[src/rtl/prog_fetch_pkg.sv]
// Shared widths, response-entry layout and the synthetic program-data generator.
// Defining PROG_FETCH_PARITY_EN adds a parity bit to each response entry.
package prog_fetch_pkg;

  localparam int PROG_ADR_W = 13;
  localparam int PROG_DAT_W = 14;

  typedef struct packed {
    logic [PROG_ADR_W-1:0] adr;
    logic [PROG_DAT_W-1:0] dat;
`ifdef PROG_FETCH_PARITY_EN
    logic                  par;
`endif
  } rsp_entry_t;

  localparam int RSP_ENTRY_W = $bits(rsp_entry_t);

  // Program word is the address with its parity appended, scrambled by the seed.
  function automatic logic [PROG_DAT_W-1:0] gen_prog_dat(
    input logic [PROG_ADR_W-1:0] adr,
    input logic [PROG_DAT_W-1:0] seed
  );
    return {adr, ^adr} ^ seed;
  endfunction

  function automatic rsp_entry_t make_entry(
    input logic [PROG_ADR_W-1:0] adr,
    input logic [PROG_DAT_W-1:0] seed
  );
    rsp_entry_t e;
    e.adr = adr;
    e.dat = gen_prog_dat(adr, seed);
`ifdef PROG_FETCH_PARITY_EN
    e.par = ~^e.dat;
`endif
    return e;
  endfunction

endpackage

[src/rtl/prog_fetch_fifo.sv]
// Show-ahead FIFO with occupancy count; the head output holds the last popped
// entry while empty so downstream data lines stay stable.
module prog_fetch_fifo #(
  parameter int WIDTH = 27,
  parameter int DEPTH = 4
) (
  input  logic                     clk,
  input  logic                     rst,
  input  logic                     push,
  input  logic [WIDTH-1:0]         push_data,
  input  logic                     pop,
  output logic [WIDTH-1:0]         head_data,
  output logic                     valid,
  output logic [$clog2(DEPTH):0]   count
);

  localparam int PTR_W = $clog2(DEPTH);
  localparam int CNT_W = $clog2(DEPTH) + 1;

  logic [WIDTH-1:0] mem [DEPTH];

  logic [PTR_W-1:0] wr_ptr_q, wr_ptr_d;
  logic [PTR_W-1:0] rd_ptr_q, rd_ptr_d;
  logic [CNT_W-1:0] cnt_q, cnt_d;
  logic [WIDTH-1:0] hold_q, hold_d;
  logic             do_pop;
  logic             full;

  always_comb begin
    do_pop   = pop && (cnt_q != '0);
    full     = (cnt_q == CNT_W'(DEPTH));
    wr_ptr_d = push   ? wr_ptr_q + 1'b1 : wr_ptr_q;
    rd_ptr_d = do_pop ? rd_ptr_q + 1'b1 : rd_ptr_q;
    hold_d   = do_pop ? mem[rd_ptr_q] : hold_q;
    case ({push, do_pop})
      2'b10:   cnt_d = cnt_q + 1'b1;
      2'b01:   cnt_d = cnt_q - 1'b1;
      default: cnt_d = cnt_q;
    endcase
  end

  always_ff @(posedge clk or posedge rst) begin
    if (rst) begin
      wr_ptr_q <= '0;
      rd_ptr_q <= '0;
      cnt_q    <= '0;
      hold_q   <= '0;
    end else begin
      wr_ptr_q <= wr_ptr_d;
      rd_ptr_q <= rd_ptr_d;
      cnt_q    <= cnt_d;
      hold_q   <= hold_d;
    end
  end

  // Storage carries no reset so it can map onto distributed RAM.
  always_ff @(posedge clk) begin
    if (push) begin
      mem[wr_ptr_q] <= push_data;
    end
  end

  assign valid     = (cnt_q != '0);
  assign count     = cnt_q;
  assign head_data = valid ? mem[rd_ptr_q] : hold_q;

  a_no_overflow: assert property (@(posedge clk) disable iff (rst) !(push && full));

endmodule

[src/rtl/prog_fetch_responder.sv]
// Program-fetch responder: fixed-latency read pipeline into a credit-guarded
// show-ahead response FIFO. Defining PROG_FETCH_PARITY_EN adds the rsp_par output.
module prog_fetch_responder
  import prog_fetch_pkg::*;
#(
  parameter int              READ_LATENCY = 2,
  parameter int              FIFO_DEPTH   = 4,
  parameter logic [13:0]     DAT_SEED     = 14'h2A5C
) (
  input  logic        clk,
  input  logic        pon_rst_i,
  input  logic        fetch_enable,
  input  logic        req_valid,
  output logic        req_ready,
  input  logic [12:0] req_adr,
  output logic        rsp_valid,
  input  logic        rsp_ready,
  output logic [13:0] rsp_dat,
  output logic [12:0] rsp_adr,
  output logic [15:0] served_cnt,
`ifdef PROG_FETCH_PARITY_EN
  output logic        rsp_par,
`endif
  output logic        idle
);

  localparam int CNT_W = $clog2(FIFO_DEPTH) + 1;
  localparam int USE_W = CNT_W + 1;

  logic                   run_q, run_d;
  logic [READ_LATENCY-1:0] vld_q, vld_d;
  logic [PROG_ADR_W-1:0]  adr_q [READ_LATENCY];
  logic [PROG_ADR_W-1:0]  adr_d [READ_LATENCY];
  logic [15:0]            served_q, served_d;

  logic [3:0]             inflight;
  logic [USE_W-1:0]       used;
  logic [CNT_W-1:0]       fifo_count;
  logic                   accept;
  logic                   push;
  logic                   pop;
  rsp_entry_t             push_entry;
  rsp_entry_t             head_entry;
  logic [RSP_ENTRY_W-1:0] head_bits;

  // Credits count everything already committed; a same-cycle pop is not credited.
  always_comb begin
    inflight = '0;
    for (int i = 0; i < READ_LATENCY; i++) begin
      inflight = inflight + 4'(vld_q[i]);
    end
    used      = USE_W'(fifo_count) + USE_W'(inflight);
    req_ready = run_q && fetch_enable && (used < USE_W'(FIFO_DEPTH));
    accept    = req_valid && req_ready;
  end

  // The pipeline never stalls: the credit check already reserved a FIFO slot.
  always_comb begin
    vld_d[0] = accept;
    adr_d[0] = req_adr;
    for (int i = 1; i < READ_LATENCY; i++) begin
      vld_d[i] = vld_q[i-1];
      adr_d[i] = adr_q[i-1];
    end
  end

  always_comb begin
    run_d      = 1'b1;
    push       = vld_q[READ_LATENCY-1];
    push_entry = make_entry(adr_q[READ_LATENCY-1], DAT_SEED);
    pop        = rsp_valid && rsp_ready;
    served_d   = (pop && (served_q != 16'hFFFF)) ? served_q + 16'd1 : served_q;
  end

  always_ff @(posedge clk or posedge pon_rst_i) begin
    if (pon_rst_i) begin
      run_q    <= 1'b0;
      vld_q    <= '0;
      served_q <= '0;
      for (int i = 0; i < READ_LATENCY; i++) begin
        adr_q[i] <= '0;
      end
    end else begin
      run_q    <= run_d;
      vld_q    <= vld_d;
      served_q <= served_d;
      for (int i = 0; i < READ_LATENCY; i++) begin
        adr_q[i] <= adr_d[i];
      end
    end
  end

  prog_fetch_fifo #(
    .WIDTH (RSP_ENTRY_W),
    .DEPTH (FIFO_DEPTH)
  ) u_fifo (
    .clk       (clk),
    .rst       (pon_rst_i),
    .push      (push),
    .push_data (push_entry),
    .pop       (pop),
    .head_data (head_bits),
    .valid     (rsp_valid),
    .count     (fifo_count)
  );

  assign head_entry = rsp_entry_t'(head_bits);
  assign rsp_dat    = head_entry.dat;
  assign rsp_adr    = head_entry.adr;
`ifdef PROG_FETCH_PARITY_EN
  assign rsp_par    = head_entry.par;
`endif
  assign served_cnt = served_q;
  assign idle       = (inflight == '0) && (fifo_count == '0);

endmodule

[config.mk]
export PLATFORM = asap7
export DESIGN_NAME = prog_fetch_responder
export DESIGN_NICKNAME = d
export VERILOG_FILES = /design/src/rtl/prog_fetch_pkg.sv /design/src/rtl/prog_fetch_fifo.sv /design/src/rtl/prog_fetch_responder.sv
export SDC_FILE = /design/constraint.sdc
export NUM_CORES = 1
export LEC_CHECK = 0
export BUFFER_PORTS_ARGS = -buffer_cell BUFx4_ASAP7_75t_R
export CAP_MARGIN = 10
export CORE_MARGIN = 2
export CORE_UTILIZATION = 54
export CORNER = TC
export DETAILED_ROUTE_END_ITERATION = 16
export PLACE_DENSITY = 0.74
export SKIP_LAST_GASP = 1
export SLEW_MARGIN = 20
export SYNTH_ARGS = -nofsm -noshare
export SYNTH_HDL_FRONTEND = slang
export SYNTH_SLANG_ARGS = --single-unit
[constraint.sdc]
# times in ps, capacitances in fF
create_clock -name clk -period 270 [get_ports clk]
set_input_delay 13.5 -clock clk [delete_from_list [all_inputs] [get_ports clk]]
set_output_delay 13.5 -clock clk [all_outputs]
set_load 5 [all_outputs]
# After elaboration in Yosys (flattened, before gate mapping)
# Memories as Yosys holds them, arrays and structs flattened.
# Cells that the tools add are included.
# classes
n_addsub,7
order_cmp,1
n_eq_ne,3
mux,4
bitwise,1
n_reduce_logical,12
# op_table
cell,count
two-way mux 27 bit,1
adder 16 x 1 -> 16 bit (second input constant),1
!= test 16 bit (second input constant),1
XOR reduction 13 bit,1
logical AND 1 bit,7
NOT 7 bit,1
case mux 3 bit (2 select lines),1
adder 2 x 1 -> 2 bit (second input constant),2
adder 3 x 2 -> 4 bit,1
logical NOT 4 bit,1
less-than comparator 4 x 3 -> 1 bit (second input constant),1
adder 3 x 1 -> 3 bit (second input constant),1
logical NOT 3 bit,1
nonzero test 3 bit,1
subtractor 3 x 1 -> 3 bit (second input constant),1
adder 1 x 1 -> 2 bit,1
equality test 2 x 1 -> 1 bit (second input constant),1
equality test 2 bit (second input constant),1
two-way mux 1 bit,2
nonzero test 2 bit,1
# word_totals
reg_bits,79
ramBits,108
word_cells,38
mem_count,1
# mem_list
name,words,word_bits,read_ports,rd_clocked_by_memory_dff,write_ports,line_no,source
u_fifo.mem,4,27,1,0,1,prog_fetch_fifo.sv:20,logic [WIDTH-1:0] mem [DEPTH];

# Longest topological paths before layout
# Gate-level depths: netlist of the first run.
# depth
depth_word,5
mapped_depth,9

# By module
# Synthesis of the first run repeated with hierarchy kept, for this count alone.
# hier_totals
hier_cells,925
hier_area_um2,133.961
# modules_own_cells
mod,instances,cells_each,area_per_inst_um2
prog_fetch_fifo,1,765,106.769
prog_fetch_responder,1,160,27.192

# Worst setup path before layout of the first run
# No wires, ideal clock.
# synth_timing
path_type,register to register
startpoint,"reg served_q[1], in the netlist served_cnt[1]"
endpoint,"reg served_q[15], in the netlist served_cnt[15]"
arrival_time_ps,283.8
path_slack_ps,-40.5
path_stages_with_launch,6
path_cell_list,DFFASRHQNx1 OR5x1 OR3x1 OR5x1 OR3x1 NAND2x1
# synth_between
elab_chain_cells,2
elab_cells_between_ends,3
# synth_rtl
item,line_no,source
from (decl),prog_fetch_responder.sv:34,"logic [15:0] served_q, served_d;"
from (signal assigned),prog_fetch_responder.sv:86,served_q <= served_d;
"parallel branches: the longest is 2 deep, another holds adder 16 x 1 -> 16 bit",-,
# Several ways; the timed one is not identified.
# A chain may end at the register's enable or synchronous reset.

# Final worst setup path of the first run
# layout_timing
startpoint,reg u_fifo.rd_ptr_q[0]
endpoint,out rsp_dat[1]
# layout_between
elab_chain_cells,2
# layout_rtl
item,line_no,source
from (decl),prog_fetch_fifo.sv:23,"logic [PTR_W-1:0] rd_ptr_q, rd_ptr_d;"
from (signal assigned),prog_fetch_fifo.sv:50,rd_ptr_q <= rd_ptr_d;
memory (4 x 27 bit),-,
two-way mux 27 bit,prog_fetch_fifo.sv:65,assign head_data = valid ? mem[rd_ptr_q] : hold_q;
to (decl),prog_fetch_responder.sv:18,"output logic [13:0] rsp_dat,"
# Every way passes these cells.

==> results of run 1 <==
==> synthesized netlist by cell type (all sizes together), types with 5 or more instances <==
| master | instances |
|---|---|
| INV | 81 |
| XNOR2 | 25 |
| OA21 | 95 |
| OA211 | 21 |
| NAND2 | 107 |
| OR2 | 13 |
| DFFHQN | 84 |
| AOI21 | 29 |
| XOR2 | 5 |
| DFFASRHQN | 73 |
| AO21 | 47 |
| AND3 | 8 |
| NOR2 | 25 |
| OR3 | 15 |
| BUF | 53 |
| AND2 | 33 |
| OR4 | 6 |
==> stage by stage <==
stage	hold WS, ps	util	area (µm²)	worst slack [ps]	total power (W)
finish	4.60	0.726	135	-73.5	0.00416
global route	1.33	0.726	135	-83.5	0.00429
CTS	2.36	0.709	132	-73.0	0.00407
detailed placement	26.1	0.631	117	-18.1	0.00318
global placement	26.0	0.631	117	-12.9	0.00316
floorplan	3.12	-	107	-40.3	0.00277
==> power by group <==
group          switching [W]  internal (W)  leakage (nW)
sequential          0.000189       0.00112          32.1
clock               0.000262      0.000346          7.24
combinational        0.00103       0.00121          76.9
total                0.00148       0.00268           116
==> cells by family (layout without fill, tap and decap cells) <==
group | Yosys count | in the layout | share of synthesized area
flip-flops | 157 | 157 | 0.503
XOR/XNOR | 30 | 30 | 0.0466
other | 1 | 74 | 0.000422
AND/OR/NAND/NOR | 211 | 211 | 0.181
buffers and inverters | 134 | 320 | 0.0738
adder cells (fa/ha/maj) | 1 | 1 | 0.00127
AO/OA/AOI/OAI | 196 | 196 | 0.194
==> cell usage in the layout, fill, tap and decap left out, types with 36 or more instances in the layout <==
master       synthesis  routed
OA21x2              95      95
NAND2x1            107      92
TIEHIx1              1      74
DFFASRHQNx1         73      73
AO21x1              47      47
INVx1               80      79
BUFx2               50      63
DFFHQNx1            84      84
BUFx3                0      51
BUFx4                0      36
BUFx6f               2      44
==> sequential cells by signal (all words and copies together), names as in the netlist, 2 cells and up <==
| signal | flops |
|---|---|
| u_fifo.rd_ptr_q | 2 |
| adr_d | 13 |
| u_fifo.count | 3 |
| u_fifo.mem | 84 |
| served_cnt | 16 |
| adr_q | 13 |
| u_fifo.hold_q | 21 |
| u_fifo.wr_ptr_q | 2 |
| vld_q | 2 |
==> per-layer routing <==
metal	vias to the layer above	GRT usage	part of all wire
M4	43	0.0260	0.095
M5	0	0.0199	0.020
M6	0	0	0
M7	-	0	0
M1	2747	-	-
M3	369	0.161	0.51
M2	3978	0.182	0.38
==> path summary, 6_finish.rpt <==
kind,from,cells past startpoint,endpoint
setup / recovery,u_fifo.rd_ptr_q[0]$_DFFE_PP0P_,7,rsp_dat[1]
hold / removal,req_adr[9],5,adr_d[9]$_DFF_PP0_
setup reg to reg,u_fifo.count[2]$_DFFE_PP0P_,8,served_cnt[12]$_DFFE_PP0P_
hold reg to reg,adr_d[6]$_DFF_PP0_,1,adr_q[6]$_DFF_PP0_
max in group asynchronous,pon_rst_i,6,adr_q[1]$_DFF_PP0_
min in group asynchronous,pon_rst_i,6,u_fifo.count[1]$_DFFE_PP0P_
==> critical path, delay by kind of cell (launching register included) <==
family / cells / cell delay, ps
compound gates: 3 / 97
buf+inv: 3 / 76
flops: 1 / 63
simple gates: 1 / 7
==> timing repair <==
| item | in CTS | in global routing |
|---|---|---|
| hold endpoints to repair | 45 | 0 |
| setup endpoints to repair | 38 | 62 |
| hold buffers | 62 | 0 |
| gates resized for setup | 91 | 36 |
| setup buffers | 14 | 9 |
| gates cloned | 7 | 6 |
| pin swaps | 10 | 32 |
==> final cells by class <==
| class | instances | area (µm²) | area share |
|---|---|---|---|
| clock inverter | 8 | 0.656 | 0.00486 |
| clock buffer | 23 | 4.40 | 0.0326 |
| tie | 74 | 3.24 | 0.0240 |
| inverter | 81 | 3.63 | 0.0269 |
| multi-input combinational | 438 | 45.0 | 0.334 |
| timing repair buffer | 208 | 22.8 | 0.169 |
| tap | 100 | 2.92 | 0.0216 |
| sequential | 157 | 52.2 | 0.387 |
==> results.yml, run 1 <==
outcome:
  outcome: "complete, but fails checks"
  violations: "negative setup slack"
placed_design:
  io_buffers: 63
  place_hpwl_um: 1310
  gp_congestion: 0.553
  dp.cells: 963
drt:
  wl_m2_um: 808
  dr_wl_m4_um: 202
  first_pass_iters: 4
  ant_nets: 0
  drc_errors: 0
  wl_per_cell_um: 1.96
  vias_per_cell: 6.55
  routed_wl_um: 2130
  route.vias.total: 7137
  drt_iter0_markers: 122
  wl_m3_um: 1080
critical_path:
  cp-start-kind: "register"
  slowest_delay_ps: 63
  slowest_stage: "DFFASRHQNx1"
  critical_path_class: "reg -> out"
  cp_cell_sequence: "BUFx6f > BUFx12f > NAND2x2 > OA211x2 > AO21x1 > OA21x2 > BUFx6f"
  reg2reg_slack_ps: -38
  arrival_ps: 330
  end_kind: "output port"
  cp_data_required_time_ps: 257
  crit_top_cell: "BUFx6f"
  cp_max_fo: 7
clocking:
  clockBufferDepth: 2
  h-tree-depth: 4
  tritoncts: "done"
  cts_sinks: 157
  cts_buffers: 17
  clk_latency_ps: 85
  path_clk_slew_ps: 17
  root_buffer: "BUFx4"
die:
  dieWidth_um: 17.9
  core-area_um2: 186
  io_pins: 64
  die_area_um2: 319
  core.rowCount: 50
  initial_core_util: 0.558
  die_h_um: 17.9
synthesis:
  syn_area_um2: 104
  synth.ff_latch_count: 157
  synth_top_area_cell: "DFFASRHQNx1"
  synth_ff_type: "DFFHQNx1"
  ys_types: 29
  synth_top_area_frac: 0.267
  yosys_warnings: 1
  ys_seq_area_frac: 0.503
  async_flop_share: 0.465
  synthCells: 730
  ys_top_cells_by_area: "DFFASRHQNx1 27%, DFFHQNx1 24%, OA21x2 9.4%, NAND2x1 9.0%, AO21x1 4.0%"
  synth.avg_cell_area_um2: 0.142
global_route:
  grt_first_pass_wirelength_um: 3360
  grt_max_degree: 46
  grt_pass1_vias: 6762
  grtUsageTotal: 0.0796
  grt_overflow: 0
timing:
  fin_tns_setup_ps: -2431
  finalCritPeriodShare: 1.27
  tightest_slew_ps: 113
  rsz0062_at_grt: "true"
  timing.final.crit_period_ps: 344
  max_freq_mhz: 2910
  slew_headroom: 0.646
  setup_viol: 67
  drv_slew: 0
  finalClockSkew_ps: 5.77
  fin_ws_ps: -73.5
  finalHoldViolCount: 0
run:
  max_cap_violations: 0
final_layout:
  instances_no_fill: 1089
  diodes: 0
  fillers: 833
  final_nets: 995
  drive_gt1_frac: 0.458
  area_growth_pct: 30.1
power:
  p_leak_nw: 116
  power-per-cell-area_mw_per_mm2: 30900
  ir_drop_v: 0.0109
worst_hold_path:
  hp-class: "in -> reg"
Power figures use the tool's default switching activity.
==> run 2: changes to the inputs <==
- ABC_AREA: not set -> 1
==> results.yml, run 2 <==
outcome:
  outcome: "complete, but fails checks"
  violations: "negative setup slack"
drt:
  routed_wl_um: 2090
  drt_iter0_markers: 186
  wl_m3_um: 1060
  first_pass_iters: 3
  dr_wl_m4_um: 181
  vias_per_cell: 6.40
  wl_per_cell_um: 1.88
  drc_errors: 0
  route.vias.total: 7103
  wl_m2_um: 811
  ant_nets: 0
die:
  core-area_um2: 184
  die_area_um2: 315
  die_h_um: 17.7
  dieWidth_um: 17.7
  io_pins: 64
  initial_core_util: 0.553
  core.rowCount: 50
global_route:
  grt_first_pass_wirelength_um: 3180
  grt_pass1_vias: 6491
  grt_max_degree: 74
  grtUsageTotal: 0.0760
  grt_overflow: 0
synthesis:
  synthCells: 739
  ys_types: 28
  synth.avg_cell_area_um2: 0.138
  ys_seq_area_frac: 0.511
  yosysMostFrequentCell: "AO21x1"
  yosys_warnings: 1
  async_flop_share: 0.465
  syn_area_um2: 102
  ys_top_cells_by_count: "184 x AO21x1, 102 x INVx1, 84 x DFFHQNx1, 84 x NOR2x1, 73 x DFFASRHQNx1"
  synth_top_area_frac: 0.271
  synth_ff_type: "DFFHQNx1"
  synth_top_area_cell: "DFFASRHQNx1"
  synth.ff_latch_count: 157
  ys_top_cells_by_area: "DFFASRHQNx1 27%, DFFHQNx1 24%, AO21x1 16%, NOR2x1 7.2%, INVx1 4.4%"
run:
  max_cap_violations: 0
critical_path:
  cp_data_required_time_ps: 257
  critical_path_class: "reg -> out"
  end_kind: "output port"
  cp-start-kind: "register"
  arrival_ps: 338
  cp_max_fo: 11
timing:
  timing.final.crit_period_ps: 352
  finalCritPeriodShare: 1.30
  max_freq_mhz: 2840
  rsz0062_at_grt: "true"
  finalClockSkew_ps: 5.30
  tightest_slew_ps: 196
  drv_slew: 0
  fin_tns_setup_ps: -3029
  slew_headroom: 0.388
  setup_viol: 72
  finalHoldViolCount: 0
  fin_ws_ps: -81.6
clocking:
  cts_buffers: 17
  cts_sinks: 157
  path_clk_slew_ps: 17
  tritoncts: "done"
  h-tree-depth: 4
  root_buffer: "BUFx4"
  clockBufferDepth: 2
  clk_latency_ps: 84
placed_design:
  io_buffers: 63
  gp_congestion: 0.571
  place_hpwl_um: 1310
power:
  p_int_w: 0.00261
  ir_drop_v: 0.00976
  power-per-cell-area_mw_per_mm2: 30700
  switching_share: 0.372
  p_leak_nw: 115
  clkPwrFrac: 0.145
  pwr-share-seq: 0.306
  p_comb_frac: 0.549
  power.switching_w: 0.00155
final_layout:
  post-route-util: 0.734
  regMostFlops: "u_fifo.mem"
  final_nets: 1015
  register_area_um2: 52.2
  fillers: 868
  final_common_cell: "AO21x1"
  diodes: 0
  largest_reg_flops: 84
  drive_gt1_frac: 0.359
  area_growth_pct: 32.6
  final_cell_mix: "178 x AO21x1, 99 x INVx1, 84 x DFFHQNx1, 74 x TIEHIx1, 73 x DFFASRHQNx1"
  multi_input_area_um2: 43.8
worst_hold_path:
  hp-class: "in -> reg"
==> run 2: changes by cell type after synthesis, moves of 22 or more <==
cell | before | now
XOR2x2 | 5 | 27
AO21x1 | 47 | 184
NAND2x1 | 107 | 22
NOR2x1 | 25 | 84
INVx1 | 80 | 102
XNOR2x2 | 24 | 0
OA21x2 | 95 | 0
==> run 2: metal layers <==
layer	up-vias	share of wire	track usage
M7	-	0	0
M6	0	0	0
M5	0	0.018	0.0179
M4	46	0.087	0.0242
M3	396	0.51	0.153
M2	3896	0.39	0.175
M1	2765	-	-
==> run 2: final timing paths <==
kind | from | end | slack [ps] | depth (start not counted)
setup / recovery | u_fifo.rd_ptr_q[1]$_DFFE_PP0P_ | rsp_adr[6] | -82 | 8
min in group asynchronous | pon_rst_i | adr_d[11]$_DFF_PP0_ | 14 | 6
setup reg to reg | u_fifo.count[0]$_DFFE_PP0P_ | served_cnt[10]$_DFFE_PP0P_ | -39 | 10
hold reg to reg | adr_d[3]$_DFF_PP0_ | adr_q[3]$_DFF_PP0_ | 45 | 1
max in group asynchronous | pon_rst_i | u_fifo.hold_q[23]$_DFFE_PP0P_ | 178 | 6
hold / removal | req_adr[4] | adr_d[4]$_DFF_PP0_ | 5 | 5
==> run 2: critical path: stages (launching register included) <==
cell         delay [ps]
DFFASRHQNx1          69
BUFx3                34
BUFx12f              23
AO21x1               21
AO21x1               24
AND2x2               27
NOR2x1               11
AO21x2               22
BUFx6f               21
==> run 2: cell type report <==
| cell class | count | area share |
|---|---|---|
| multi-input cells | 433 | 0.324 |
| tie cells | 74 | 0.0239 |
| repair buffers | 206 | 0.170 |
| inverters | 108 | 0.0365 |
| well taps | 100 | 0.0215 |
| clock inverters | 13 | 0.0111 |
| clock buffers | 19 | 0.0277 |
| flip-flops and latches | 157 | 0.386 |
==> run 2: what timing repair did <==
| item | in CTS | in global routing |
|---|---|---|
| setup buffers | 7 | 16 |
| gates resized for setup | 45 | 83 |
| hold buffers | 59 | 1 |
| endpoints found under the setup margin | 29 | 72 |
| endpoints found under the hold margin | 89 | 8 |
| pin swaps | 2 | 51 |
| gates cloned | 7 | 9 |
==> run 2: power groups by stage <==
stage          logic (W)  registers, W  clock network (W)
6_report         0.00228       0.00127           0.000604
5_1_grt          0.00237       0.00129           0.000630
4_1_cts          0.00205       0.00127           0.000608
3_5_place_dp     0.00189       0.00129                  0
3_3_place_gp     0.00187       0.00129                  0
2_1_floorplan    0.00145       0.00128                  0
==> run 2: kinds of logic after synthesis <==
family,after synthesis,synth area share
other,1,0.000429
AO/OA/AOI/OAI,224,0.204
buffers and inverters,148,0.0770
AND/OR/NAND/NOR,180,0.161
XOR/XNOR,29,0.0459
flip-flops,157,0.511
==> run 2: metrics by stage <==
step,cell area (µm²),worst slack (ps),hold slack (ps),power (W),instances
after detailed placement,117,8.25,26.1,0.00318,980
final,135,-81.6,5.13,0.00416,1110
after global placement,117,11.4,26.0,0.00315,980
after floorplan,106,-13.6,3.12,0.00273,812
after global routing,135,-92.4,0.619,0.00429,1110
after CTS,129,-77.7,1.62,0.00393,1085
==> run 3: changes to the inputs <==
- CORE_ASPECT_RATIO: not set -> 1.2
==> results.yml, run 3 (same netlist as run 2, synthesis figures left out) <==
die:
  io_pins: 64
  die_h_um: 19.1
  dieWidth_um: 16.5
  initial_core_util: 0.551
  core.rowCount: 55
  die_area_um2: 315
  core-area_um2: 185
final_layout:
  drive_gt1_frac: 0.334
  area_growth_pct: 29.3
  final_cell_mix: "178 x AO21x1, 99 x INVx1, 84 x NOR2x1, 84 x DFFHQNx1, 74 x TIEHIx1"
  largest_reg_flops: 84
  final_nets: 1006
  instances_no_fill: 1111
  regMostFlops: "u_fifo.mem"
  fillers: 906
  final_common_cell: "AO21x1"
  final_cell_area_um2: 132
  diodes: 0
global_route:
  grt_max_degree: 74
  use_m2: 0.159
  grt_first_pass_wirelength_um: 2970
  top_usage_layer: "M2"
  grt_pass1_vias: 6230
  gr-usage-m4: 0.0236
  m3_usage: 0.144
  grtUsageTotal: 0.0703
  grt_overflow: 0
clocking:
  tritoncts: "done"
  cts_sinks: 157
  clk_latency_ps: 85
  root_buffer: "BUFx4"
  clockBufferDepth: 2
  cts_buffers: 17
  path_clk_slew_ps: 16
  h-tree-depth: 4
critical_path:
  slowest_delay_ps: 69
  cp_cell_sequence: "INVx3 > BUFx6f > BUFx6f > AO21x1 > AO21x1 > AND2x2 > NOR2x1 > AO21x1 > BUFx6f"
  end_kind: "output port"
  cp-start-kind: "register"
  cp_data_required_time_ps: 257
  slowest_stage: "DFFASRHQNx1"
  r2r_start: "u_fifo.count[1]$_DFFE_PP0P_"
  reg2reg_slack_ps: -8
  cp_max_fo: 6
  r2r-end: "served_cnt[10]$_DFFE_PP0P_"
  critical_path_class: "reg -> out"
  reg2reg_depth: 9
  arrival_ps: 340
timing:
  drv_slew: 0
  setup_viol: 40
  rsz0062_at_grt: "true"
  finalHoldViolCount: 0
  max_freq_mhz: 2830
  fin_ws_ps: -84.0
  timing.final.crit_period_ps: 354
  finalClockSkew_ps: 7.27
  finalCritPeriodShare: 1.31
  tightest_slew_ps: 140
  slew_headroom: 0.564
  holdWs_ps: 3.28
power:
  power-per-cell-area_mw_per_mm2: 30400
  p_leak_nw: 110
  power_w: 0.00401
  ir_drop_v: 0.00820
drt:
  wl_per_cell_um: 1.73
  route.vias.total: 6941
  dr_wl_m4_um: 175
  drt_iter0_markers: 163
  vias_per_cell: 6.25
  drc_errors: 0
  wl_m3_um: 982
  ant_nets: 0
  wl_m2_um: 726
  first_pass_iters: 2
  routed_wl_um: 1920
outcome:
  outcome: "complete, but fails checks"
  violations: "negative setup slack"
placed_design:
  dp.cells: 985
  gp_congestion: 0.566
  place_hpwl_um: 1260
  place_ws_ps: 9.19
  io_buffers: 63
  post_dp_cell_area_um2: 116
worst_hold_path:
  hp-class: "in -> async"
run:
  max_cap_violations: 0
run 3: area by class of cell:
| cell class | instances | area, µm² | area share |
|---|---|---|---|
| inverters | 108 | 4.91 | 0.0372 |
| clock buffers | 25 | 4.68 | 0.0355 |
| multi-input cells | 433 | 42.7 | 0.324 |
| tie cells | 74 | 3.24 | 0.0245 |
| repair buffers | 197 | 20.4 | 0.155 |
| flip-flops and latches | 157 | 52.2 | 0.395 |
| well taps | 110 | 3.21 | 0.0243 |
| clock inverters | 7 | 0.583 | 0.00442 |
run 3: worst max-delay path by stage:
stage | start | endpoint | slack [ps] | cells after the start
6_report | u_fifo.rd_ptr_q[1]$_DFFE_PP0P_ | rsp_adr[1] | -84 | 9
5_1_grt | u_fifo.rd_ptr_q[1]$_DFFE_PP0P_ | rsp_adr[1] | -94 | 9
3_3_place_gp | u_fifo.rd_ptr_q[1]$_DFFE_PP0P_ | rsp_dat[0] | 11 | 8
3_5_place_dp | u_fifo.count[1]$_DFFE_PP0P_ | served_cnt[10]$_DFFE_PP0P_ | 9 | 8
4_1_cts | u_fifo.rd_ptr_q[1]$_DFFE_PP0P_ | rsp_dat[11] | -80 | 8
2_1_floorplan | u_fifo.count[1]$_DFFE_PP0P_ | served_cnt[7]$_DFFE_PP0P_ | -14 | 8
run 3: worst max-delay path: cells and delay by family (launching register included):
family | cells | cell delay [ps]
simple gates | 2 | 33
compound gates | 3 | 62
buf+inv | 4 | 88
flops | 1 | 69
run 3: through the flow:
step,util,TNS [ps]
floorplan,-,-77.2
global placement,0.628,0
detailed placement,0.628,0
CTS,0.688,-2178
global route,0.712,-2670
finish,0.712,-2251
run 3: timing repair:
item                                    4_1_cts  5_1_grt
gates resized for setup                      16       54
endpoints found under the setup margin       29       66
setup buffers                                 5       21
hold buffers                                 60        0
hold endpoints to repair                     90        0
pin swaps                                     3       23
cloned                                        3        6
run 3: report_power, final:
group          total [W]  internal, W  leakage [nW]  switching, W
sequential       0.00127      0.00112          31.7      0.000153
clock           0.000623     0.000363          7.54      0.000260
combinational    0.00212      0.00109          70.5       0.00103
run 3: layer usage:
metal,share of wire,up-vias
M1,-,2747
M2,0.38,3794
M3,0.51,355
M4,0.091,45
M5,0.018,0
M6,0,0
M7,0,-
